$ cat src/rtl/keccak_byte_packer.sv
// keccak_byte_packer
//   Packs a byte stream into 64-bit big-endian words for a Keccak core.
//   The first byte of a word lands in [63:56]. A message that ends exactly
//   on a word boundary is followed by one all-zero pad word with is_last=1
//   and byte_num=0.
//   Optional feature: define KECCAK_PACKER_LEN_EN to add the msg_len output,
//   a 32-bit wrapping count of accepted bytes.
module keccak_byte_packer (
  input  logic        clk,
  input  logic        reset,
  input  logic [7:0]  s_data,
  input  logic        s_valid,
  input  logic        s_last,
  output logic        s_ready,
  output logic [63:0] in,
  output logic        in_ready,
  output logic        is_last,
  output logic [2:0]  byte_num,
  input  logic        ack,
`ifdef KECCAK_PACKER_LEN_EN
  output logic        done,
  output logic [31:0] msg_len
`else
  output logic        done
`endif
);

  typedef enum logic [1:0] {
    ACCUM    = 2'd0,
    SEND     = 2'd1,
    SEND_PAD = 2'd2,
    DONE     = 2'd3
  } state_t;

  state_t      state;
  state_t      next_state;

  logic [2:0]  cnt;          // byte position inside the current word
  logic [63:0] word;         // word under construction / being offered
  logic        pad_pending;  // message ended on byte 7: a zero pad word follows
  logic        last_q;       // the word being offered is the final one
  logic [2:0]  num_q;        // valid byte count of the final word

  logic        byte_xfer;
  logic        word_xfer;
  logic        word_done;    // this byte completes the word in progress
  logic [5:0]  byte_lsb;     // bit offset of byte slot cnt, i.e. 8*(7-cnt)

  assign byte_xfer = s_valid && s_ready;
  assign word_xfer = ack && in_ready;
  assign word_done = s_last || (cnt == 3'd7);
  // 7-cnt equals ~cnt for a 3-bit counter.
  assign byte_lsb  = {~cnt, 3'b000};

  // State register; reset is asynchronous so in_ready drops without a clock.
  always_ff @(posedge clk or negedge reset) begin
    // NOTE: sequential state uses non-blocking (<=) so every flop samples
    // pre-edge values; blocking here would create order-dependent races.
    if (!reset) begin
      state <= ACCUM;
    end else begin
      state <= next_state;
    end
  end

  // Next-state decode and all handshake/word outputs.
  always_comb begin
    // NOTE: every output gets a default first so no path through the case
    // leaves a signal unassigned, which would infer a latch.
    next_state = state;
    s_ready    = 1'b0;
    in_ready   = 1'b0;
    done       = 1'b0;
    in         = word;
    is_last    = 1'b0;
    byte_num   = 3'd0;
    unique case (state)
      ACCUM: begin
        s_ready = 1'b1;
        if (s_valid && word_done) begin
          next_state = SEND;
        end
      end
      SEND: begin
        in_ready = 1'b1;
        is_last  = last_q;
        byte_num = num_q;
        if (ack) begin
          if (last_q) begin
            next_state = DONE;
          end else if (pad_pending) begin
            next_state = SEND_PAD;
          end else begin
            next_state = ACCUM;
          end
        end
      end
      SEND_PAD: begin
        in_ready = 1'b1;
        in       = 64'd0;
        is_last  = 1'b1;
        byte_num = 3'd0;
        if (ack) begin
          next_state = DONE;
        end
      end
      DONE: begin
        done = 1'b1;
      end
      default: begin
        next_state = ACCUM;
      end
    endcase
  end

  // Word assembly, position counter and end-of-message bookkeeping.
  always_ff @(posedge clk or negedge reset) begin
    if (!reset) begin
      word        <= 64'd0;
      cnt         <= 3'd0;
      pad_pending <= 1'b0;
      last_q      <= 1'b0;
      num_q       <= 3'd0;
    end else if (byte_xfer) begin
      word[byte_lsb +: 8] <= s_data;
      if (s_last) begin
        if (cnt == 3'd7) begin
          // Full final word: offer it as non-final, then the zero pad word.
          pad_pending <= 1'b1;
          last_q      <= 1'b0;
          num_q       <= 3'd0;
        end else begin
          // Unused bytes are already zero because the word starts cleared.
          last_q <= 1'b1;
          num_q  <= cnt + 3'd1;
        end
      end else if (cnt != 3'd7) begin
        cnt <= cnt + 3'd1;
      end
    end else if (word_xfer && (state == SEND) && !last_q && !pad_pending) begin
      // Mid-message word consumed: start the next word from a clean slate.
      word <= 64'd0;
      cnt  <= 3'd0;
    end
  end

`ifdef KECCAK_PACKER_LEN_EN
  // Accepted-byte counter; byte transfers only happen in ACCUM, so it
  // freezes naturally once the message is done.
  always_ff @(posedge clk or negedge reset) begin
    if (!reset) begin
      msg_len <= 32'd0;
    end else if (byte_xfer) begin
      msg_len <= msg_len + 32'd1;
    end
  end
`endif

endmodule

$ cat config.mk
export PLATFORM = asap7
export DESIGN_NAME = keccak_byte_packer
export DESIGN_NICKNAME = d
export VERILOG_FILES = /design/src/rtl/keccak_byte_packer.sv
export SDC_FILE = /design/constraint.sdc
export NUM_CORES = 1
export LEC_CHECK = 0
export ABC_AREA = 1
export BUFFER_PORTS_ARGS = -buffer_cell BUFx4_ASAP7_75t_R
export CORE_MARGIN = 1.2
export CORE_UTILIZATION = 61
export CORNER = TC
export DETAILED_ROUTE_END_ITERATION = 8
export PLACE_DENSITY_LB_ADDON = 0.05
export SYNTH_ARGS = -nofsm -noshare
export SYNTH_HDL_FRONTEND = slang
export SYNTH_SLANG_ARGS = --single-unit
$ cat constraint.sdc
# times in ps, capacitances in fF
create_clock -name clk -period 790 [get_ports clk]
set_clock_uncertainty 15 [all_clocks]
set_input_delay 158 -clock clk [delete_from_list [all_inputs] [get_ports clk]]
set_output_delay 158 -clock clk [all_outputs]
set_load 1 [all_outputs]
==> Word-level counts from Yosys, hierarchy flattened <==
Index checks and enable logic that the tools add are counted.
{ "word_totals": {"inputBits": 13, "word_cells": 59, "regBits": 74, "out_inout_bits": 71} }
{ "classes": {"n_addsub": 2, "shift": 2, "n_mux": 21, "reduce_logical": 17, "n_eq_ne": 10, "bitwise_logic": 1} }
{ "op_table": {"columns": ["operator", "count"], "rows": [
  ["two-way mux 64 bit", 3],
  ["bitwise mux 64 bit", 1],
  ["variable shift 8 x 8 -> 64 bit, first input constant", 1],
  ["variable part select 8 x 8 -> 64 bit", 1],
  ["two-way mux 3 bit", 6],
  ["two-way mux 2 bit", 5],
  ["inequality test 2 bit, second input constant", 4],
  ["negation 6 -> 8 bit", 1],
  ["logical AND 1 bit", 6],
  ["one-hot mux 2 bit (3 select lines)", 1],
  ["AND reduction 3 bit", 2],
  ["equality test 2 bit, second input constant", 2],
  ["two-way mux 1 bit", 4],
  ["AND reduction 4 bit", 1],
  ["adder 3 x 1 -> 3 bit, second input constant", 1],
  ["equality test 3 bit, second input constant", 1],
  ["inequality test 3 bit, second input constant", 1],
  ["inverter 3 bit", 1],
  ["nonzero test 3 bit", 1],
  ["equality test 2 x 1 -> 1 bit, second input constant", 1],
  ["logical NOT 1 bit", 2],
  ["logical NOT 2 bit", 1],
  ["inequality test 2 x 1 -> 1 bit, second input constant", 1],
  ["one-hot mux 1 bit (2 select lines)", 1],
  ["4 further kinds", 4]
]} }

==> Longest topological paths before layout <==
Gate-level depths: netlist of run 1.
{ "depth": {"ltp_word": 9, "depth_mapped": 7, "mapped_depth_nobuf": 6} }

==> Least setup slack after synthesis of run 1 <==
Ideal clock, no wire load.
{ "synth_timing": {"path_kind": "flip-flop to output port", "startpoint": "register state[0]", "endpoint": "output port in[23]", "path_stages_with_launch": 7, "required_ps": 617.0, "t_arrival_ps": 202.0, "path_buffers": 3, "path_slack_ps": 415.0, "path_cell_list": "DFFASRHQNx1 > BUFx4f > INVx1 > NOR2x1 > BUFx3 > BUFx3 > NOR2x1"} }
{ "synth_between": {"elab_chain_cells": 2} }
{ "synth_lines": {"columns": ["item", "line_no", "rtl"], "rows": [
  ["start, declared", "35", "state_t state;"],
  ["start signal, assigned", "62", "state <= next_state;"],
  ["equality test 2 bit", "77", "unique case (state)"],
  ["two-way mux 64 bit", "77", null],
  ["end, declared", "15", "output logic [63:0] in,"]
]} }
Every way passes these cells.

==> Worst setup path in the final report of run 1 <==
{ "layout_timing": {"startpoint": "register state[0]", "endpoint": "output port in[11]"} }
The elaborated chain is that of the path after synthesis.

==> run summary, run 1 <==
Post-Place Setup Slack: 324 ps
setup slack, reg-to-reg: 391 ps
I/O pin count: 84
count leader, synth: NOR2x1
largest cells by area after synthesis: DFFASRHQNx1 46%, OAI21x1 15%, NOR2x1 12%
Finish-stage setup viols: 0
Worst Path Required: 617 ps
CTS sink cnt: 74
Arr. time, crit path: 354 ps
Finished Layout Cells: 621
WHS Path Cells: 1
Hold Path Sink: word[26]
Flop pwr share: 0.361
Placed Cells: 605
combinational share of power: 0.510
Most used DFF post-synth: DFFASRHQNx1
vias in the first global route: 3738
height of the die: 12.4 um
Post-DRT Antenna Nets: 0
crit start category: flop
worst slew pin tran: 183 ps
via count: 3947
Final WS setup: 263 ps
Crit. End Element: output port
n_diodes: 0
fraction of registers with async set/reset: 1.00
pwr/cell area: 6280 nW/um2
Max rail drop VDD: 0.00280 V
CTS tree: built
largest net degree at the start of global routing: 75
static leakage: 0.0578 uW
Nets: 557
YS warnings: 1
# DRC: 0
synthesized cell area: 60.9 um2
Slew Limit Fails: 0
Cell variety after synth: 25
Starting Density: 0.631
clock root cell: BUFx2
Final Hold Violating Endpoints: 0
relative slew slack: 0.428
FF-to-FF End: word[13]
DRT iter0 DRCs: 74
die area: 154 um2
GP Congestion: 0.552
Clk pin slew, worst setup/hold paths: 40 ps
first-pass GRT wire length: 1.87 mm
number of max-cap violations: 0
global route total overflow: 0
cell row count: 36
Final Instance Area: 74.0 um2
CTS max path bufs: 2
status: finished, final reports clean
share of cells above drive strength 1: 0.217
worst-skew pair later-pin latency: 65 ps
placed cell areas: 72.7 um2
H-Tree Depth: 3
Pint: 277 uW
r2r startpoint: state[0]
routed wire length: 1.12 mm
fill count: 512
Post-CTS Setup Repair Bufs: 0
commonest cells in the netlist: 85 x NOR2x1, 80 x OAI21x1, 74 x DFFASRHQNx1
FF+latch count, synth: 74
die width: 12.4 um
setup TNS: 0 ps
register area share after synthesis: 0.461
gr usage total: 0.0941
Post-CTS Hold Buffers: 0
Finished Core Util: 0.766
Worst Path Max Fanout: 31
# port buffers: 83
DPL Wire Length: 861 um
min-delay src: word[26]
TritonCTS Buffers: 9
share of the synthesized area in the top cell type: 0.461
worst min path class: flop to flop
Sw Share: 0.404
clock power share: 0.129
Synth area leader: DFFASRHQNx1
post-synthesis instance total: 398
core region area: 96.6 um2
FMAX: 1900 MHz
P_sw: 188 uW
syn avg cell area: 0.153 um2
Post-CTS Resized: 0
DR WL/cell: 1.80 um
Final min period: 527 ps
period utilization: 0.667
Reg2Reg Depth: 5
vias per cell: 6.36
TritonRoute pass-1 iters: 4
RSZ-0062 raised after global routing: no
area grow syn2layout: 21.5%
Setup Crit Path Kind: flop to output port
==> placed cells by master (no fill, tap or decap), drive strengths merged <==
cell / instances
AND2: 1
AND3: 2
AO21: 4
AOI21: 3
BUF: 94
DFFASRHQN: 74
INV: 32
NAND2: 58
NAND3: 31
NOR2: 90
NOR3: 1
OA21: 1
OAI21: 80
OR2: 1
OR3: 2
TIEHI: 74
XNOR2: 1
==> sequential cells by signal, indices dropped and copies added (netlist names) <==
name,flops
word,64
cnt,3
num_q,3
state,2
last_q,1
pad_pending,1
==> kinds of logic (layout without fill, tap and decap cells) <==
group	count (synthesis)	count (layout)	synth area share
AOI/OAI and AO/OA	88	88	0.166
xor gates and xnor gates	1	1	0.00263
buffers and inverters	48	126	0.0553
DFF	74	74	0.461
other	1	74	0.000718
and+or+nand+nor	186	186	0.314
==> per-stage QoR <==
stage / hold WS, ps / total power (uW)
after global placement: 43.1 / 408
after CTS: 41.1 / 469
final: 40.5 / 465
after floorplan: 41.7 / 312
after global routing: 42.5 / 486
after detailed placement: 43.6 / 412
==> how the worst max path moves through the flow <==
| stage | slack, ps | to | start |
|---|---|---|---|
| 6_report | 263 | in[11] | state[0] |
| 4_1_cts | 263 | in[54] | state[0] |
| 5_1_grt | 243 | in[54] | state[0] |
| 3_5_place_dp | 324 | word[30] | s_valid |
| 2_1_floorplan | 415 | in[23] | state[0] |
| 3_3_place_gp | 327 | word[9] | s_valid |
==> power by group through the flow <==
stage | sequential [uW] | combinational, uW | clock (uW)
floorplan | 162 | 150 | 0
global placement | 171 | 236 | 0
detailed placement | 172 | 240 | 0
CTS | 168 | 240 | 60.5
global route | 170 | 251 | 64.1
finish | 168 | 237 | 59.7
==> layout make-up <==
cell class                 instances  area (um2)  area share
inverter                          25        1.22      0.0165
clock buffer                       9       0.656     0.00887
multi-input combinational        275        29.4       0.398
sequential                        74        28.1       0.379
clock inverter                     7       0.656     0.00887
timing repair buffer              85        8.65       0.117
tie                               74        3.24      0.0437
tap                               72        2.10      0.0284
==> metal layers <==
layer  part of all wire  vias up  routed length [um]  GRT usage
M1                    -     1489                   -          -
M2                 0.35     2182                 389      0.214
M3                 0.50      225                 558      0.192
M4                 0.11       51                 121     0.0275
M5                0.045        0                  50     0.0286
M6                    0        0                   0          0
M7                    0        -                   0          0
==> critical path: stages (launching register included) <==
cell	delay (ps)
DFFASRHQNx1	97
INVx1	31
NOR2x1	19
BUFx3	54
NOR2x1	29
BUFx4	34
Power figures use the tool's default switching activity.
==> inputs of run 2 (changes only) <==
CORE_UTILIZATION = 57   (was 61)
clock period = 510 ps   (was 790 ps; I/O delays follow)
==> run 2 against run 1 <==
  * Largest cell class unchanged
  * Critical path type unchanged
  * Register-to-register slack got worse by 240 ps
  * Clock-buffer cell count increased by 5
  * Sequential share of layout area fell by 0.22 points
  * Die area increased by 5.6%
==> run summary, run 2 (synthesized netlist as in run 1, its figures left out) <==
status: finished, final reports clean
pwr/cell area: 9870 nW/um2
DPL Wire Length: 871 um
FF-to-FF End: word[30]
Worst Path Max Fanout: 57
Post-DRT Antenna Nets: 0
Max rail drop VDD: 0.00413 V
# DRC: 0
worst min path class: input port to asynchronous set/reset pin
Starting Density: 0.594
cell row count: 37
H-Tree Depth: 3
TritonRoute pass-1 iters: 2
Final Instance Area: 74.4 um2
r2r startpoint: state[1]
Biggest register: word
Slew Limit Fails: 0
TritonCTS Buffers: 9
Reg2Reg Depth: 5
CP max stage delay: 95 ps
Crit. End Element: output port
fill count: 552
most common cell after layout, fill and taps aside: NOR2x1
vias per cell: 6.25
global route total overflow: 0
critical path cell sequence: INVx1 > NOR2x1 > BUFx6f > NOR2x1 > BUFx4
height of the die: 12.7 um
GP Congestion: 0.531
worst-skew pair later-pin latency: 64 ps
max FFs per register: 64
via count: 3891
gr usage total: 0.0885
Finished Core Util: 0.726
relative slew slack: 0.355
I/O pin count: 84
number of max-cap violations: 0
Worst Path Required: 393 ps
Nets: 558
commonest cells after routing, fill and taps aside: 85 x NOR2x1, 83 x BUFx4, 80 x OAI21x1
FMAX: 2030 MHz
Finish-stage setup viols: 0
Post-CTS Setup Repair Bufs: 0
Worst path slowest cell: DFFASRHQNx1
static leakage: 0.0585 uW
DR WL/cell: 1.81 um
Post-CTS Resized: 0
post-route total power: 735 uW
core region area: 102 um2
vias in the first global route: 3722
largest net degree at the start of global routing: 75
n_diodes: 0
Final Hold Violating Endpoints: 0
Final min period: 492 ps
crit start category: flop
RSZ-0062 raised after global routing: no
area grow syn2layout: 22.2%
clock root cell: BUFx2
cell mode on critical path: NOR2x1
Clk pin slew, worst setup/hold paths: 36 ps
period utilization: 0.965
Setup Crit Path Kind: flop to output port
CTS tree: built
setup TNS: 0 ps
share of cells above drive strength 1: 0.217
Top Registers: word (64), cnt (3), num_q (3)
die width: 12.7 um
placed cell areas: 72.9 um2
Arr. time, crit path: 375 ps
# port buffers: 83
first-pass GRT wire length: 1.88 mm
Post-CTS Hold Buffers: 0
CTS max path bufs: 2
DRT iter0 DRCs: 75
routed wire length: 1.13 mm
worst slew pin tran: 206 ps
setup slack, reg-to-reg: 147 ps
die area: 162 um2
CTS sink cnt: 74
## run 2: changes by cell type in the layout (fill, tap and decap cells not counted), sizes merged
cell | previous run | this run
BUF | 94 | 100
INV | 32 | 26
## run 2: power by group
| part | switching [uW] | internal (uW) |
|---|---|---|
| clock network | 56.4 | 48.1 |
| logic | 177 | 193 |
| registers | 46.9 | 214 |
## run 2: layer usage
layer / routed length (um) / GRT usage / share of wire
M6: 2 / 0 / 0.0018
M4: 94 / 0.0263 / 0.083
M3: 558 / 0.173 / 0.49
M5: 47 / 0.0310 / 0.042
M2: 427 / 0.205 / 0.38
M7: 0 / 0 / 0
## run 2: area by class of cell
cell class / count / area [um2] / area share
tie cells: 74 / 3.24 / 0.0435
flip-flops and latches: 74 / 28.1 / 0.377
clock inverters: 1 / 0.0729 / 0.000979
repair buffers: 86 / 8.79 / 0.118
multi-input cells: 275 / 29.4 / 0.395
inverters: 25 / 1.22 / 0.0165
clock buffers: 14 / 1.46 / 0.0196
well taps: 74 / 2.16 / 0.0290
## run 2: worst max-delay path: cells and delay by family (launching register included)
kind	cells	cell delay, ps
simple gates	2	54
flops	1	95
buf+inv	3	103
## run 2: stage by stage
step                      std cells  hold WS [ps]  worst slack (ps)
after detailed placement        608          43.6               131
after floorplan                 471          41.7               191
after global routing            623          40.8              12.9
after global placement          608          43.2               134
final                           623          37.6              17.9
after CTS                       623          41.7              56.4
## run 2: how the worst max path moves through the flow
stage,to,depth (start not counted),from
after floorplan,in[23],6,state[0]
after global placement,in[49],5,state[0]
after detailed placement,in[58],5,state[0]
after CTS,in[58],5,state[0]
after global routing,in[41],5,state[0]
final,in[41],5,state[0]
==> inputs of run 3 (changes only) <==
CORE_UTILIZATION = 58   (was 57)
CTS_BUF_LIST = BUFx8_ASAP7_75t_R   (was not set)
SLEW_MARGIN = 20   (was not set)
==> run 3 against run 2 <==
  * Clock-buffer cell count decreased by 3
  * Highest routed layer is now M5
  * Register-to-register slack improved by 7 ps
  * First-iteration DRC count increased by 100%
  * Flip-flop and latch count unchanged
  * Power increased by 4.5%
  * Final cell count increased by 0.16%
  * Wire length increased by 3.1%
  * Utilization increased by 1.4 points
==> run summary, run 3 (synthesized netlist as in run 1, its figures left out) <==
Biggest register: word
CTS max path bufs: 2
fill count: 512
CTS sink cnt: 74
pwr/cell area: 10200 nW/um2
H-Tree Depth: 3
TritonCTS Buffers: 9
first-pass GRT wire length: 1.92 mm
max FFs per register: 64
FMAX: 2110 MHz
vias in the first global route: 3765
Worst Path Max Fanout: 56
cell row count: 37
area grow syn2layout: 23.3%
setup TNS: 0 ps
DR WL/cell: 1.87 um
share of cells above drive strength 1: 0.213
Nets: 558
Arr. time, crit path: 357 ps
Worst Path Required: 393 ps
relative slew slack: 0.379
Post-CTS Hold Buffers: 0
Slew Limit Fails: 0
Max rail drop VDD: 0.00477 V
Final min period: 474 ps
RSZ-0062 raised after global routing: no
commonest cells after routing, fill and taps aside: 85 x NOR2x1, 83 x BUFx4, 80 x OAI21x1
GP Congestion: 0.527
Post-DRT Antenna Nets: 0
Hold WS: 42.6 ps
via count: 3946
CTS tree: built
vias per cell: 6.32
Post-CTS Setup Repair Bufs: 0
Setup Crit Path Kind: flop to output port
global route total overflow: 0
clock root cell: BUFx8
I/O pin count: 84
gr usage total: 0.0922
worst slew pin tran: 199 ps
post-route total power: 768 uW
status: finished, final reports clean
Clk pin slew, worst setup/hold paths: 16 ps
routed wire length: 1.17 mm
number of max-cap violations: 0
most common cell after layout, fill and taps aside: NOR2x1
die area: 160 um2
crit start category: flop
DRT iter0 DRCs: 152
Final Hold Violating Endpoints: 0
largest net degree at the start of global routing: 75
worst min path class: flop to flop
height of the die: 12.6 um
DPL Wire Length: 886 um
Crit. End Element: output port
die width: 12.6 um
core region area: 101 um2
Starting Density: 0.600
Top Registers: word (64), cnt (3), num_q (3)
Post-CTS Resized: 0
n_diodes: 0
# port buffers: 83
period utilization: 0.929
worst-skew pair later-pin latency: 53 ps
TritonRoute pass-1 iters: 2
static leakage: 0.0596 uW
Finish-stage setup viols: 0
# DRC: 0
-- run 3: cell count changes in the layout (fill, tap and decap cells not counted), sizes merged --
cell	change
INV	+4
BUF	-3
-- run 3: area by class of cell --
type / instances / area (um2) / share of cell area
Clock buffer: 11 / 1.92 / 0.0256
Clock inverter: 5 / 0.262 / 0.00350
Inverter: 25 / 1.22 / 0.0163
Multi-Input combinational cell: 275 / 29.4 / 0.392
Sequential cell: 74 / 28.1 / 0.374
Tap cell: 74 / 2.16 / 0.0287
Tie cell: 74 / 3.24 / 0.0431
Timing Repair Buffer: 86 / 8.79 / 0.117
-- run 3: where the power goes --
| group | switching, uW | internal, uW |
|---|---|---|
| sequential | 47.0 | 216 |
| clock | 59.8 | 75.1 |
| combinational | 178 | 192 |
| total | 285 | 483 |
-- run 3: final timing paths --
kind / startpoint / slack (ps) / depth (start not counted) / end
max in group asynchronous: reset / 369 / 1 / word[37]
worst max-delay path: state[0] / 36 / 5 / in[32]
min in group asynchronous: reset / 58 / 1 / word[43]
worst min register to register: word[35] / 43 / 1 / word[35]
worst min-delay path: word[35] / 43 / 1 / word[35]
worst max register to register: state[1] / 154 / 5 / word[19]
-- run 3: critical path: stages (launching register included) --
cell and delay (ps):
DFFASRHQNx1 89, INVx1 31, NOR2x1 22, BUFx6f 37, NOR2x1 31, BUFx4 36
-- run 3: through the flow --
stage          worst slack, ps  cells  cell area (um2)   util
2_1_floorplan              191    471             64.1      -
3_3_place_gp               135    608             72.9  0.719
3_5_place_dp               129    608             72.9  0.719
4_1_cts                   71.1    624             75.1  0.740
5_1_grt                   47.5    624             75.1  0.740
6_report                  36.0    624             75.1  0.740
-- run 3: routing by layer --
metal / share of wire / vias to the layer above / wire [um] / GRT usage
M6: 0 / 0 / 0 / 0
M3: 0.51 / 269 / 592 / 0.186
M4: 0.096 / 59 / 112 / 0.0265
M1: - / 1491 / - / -
M7: 0 / - / 0 / 0
M2: 0.36 / 2127 / 416 / 0.211
M5: 0.037 / 0 / 43 / 0.0281
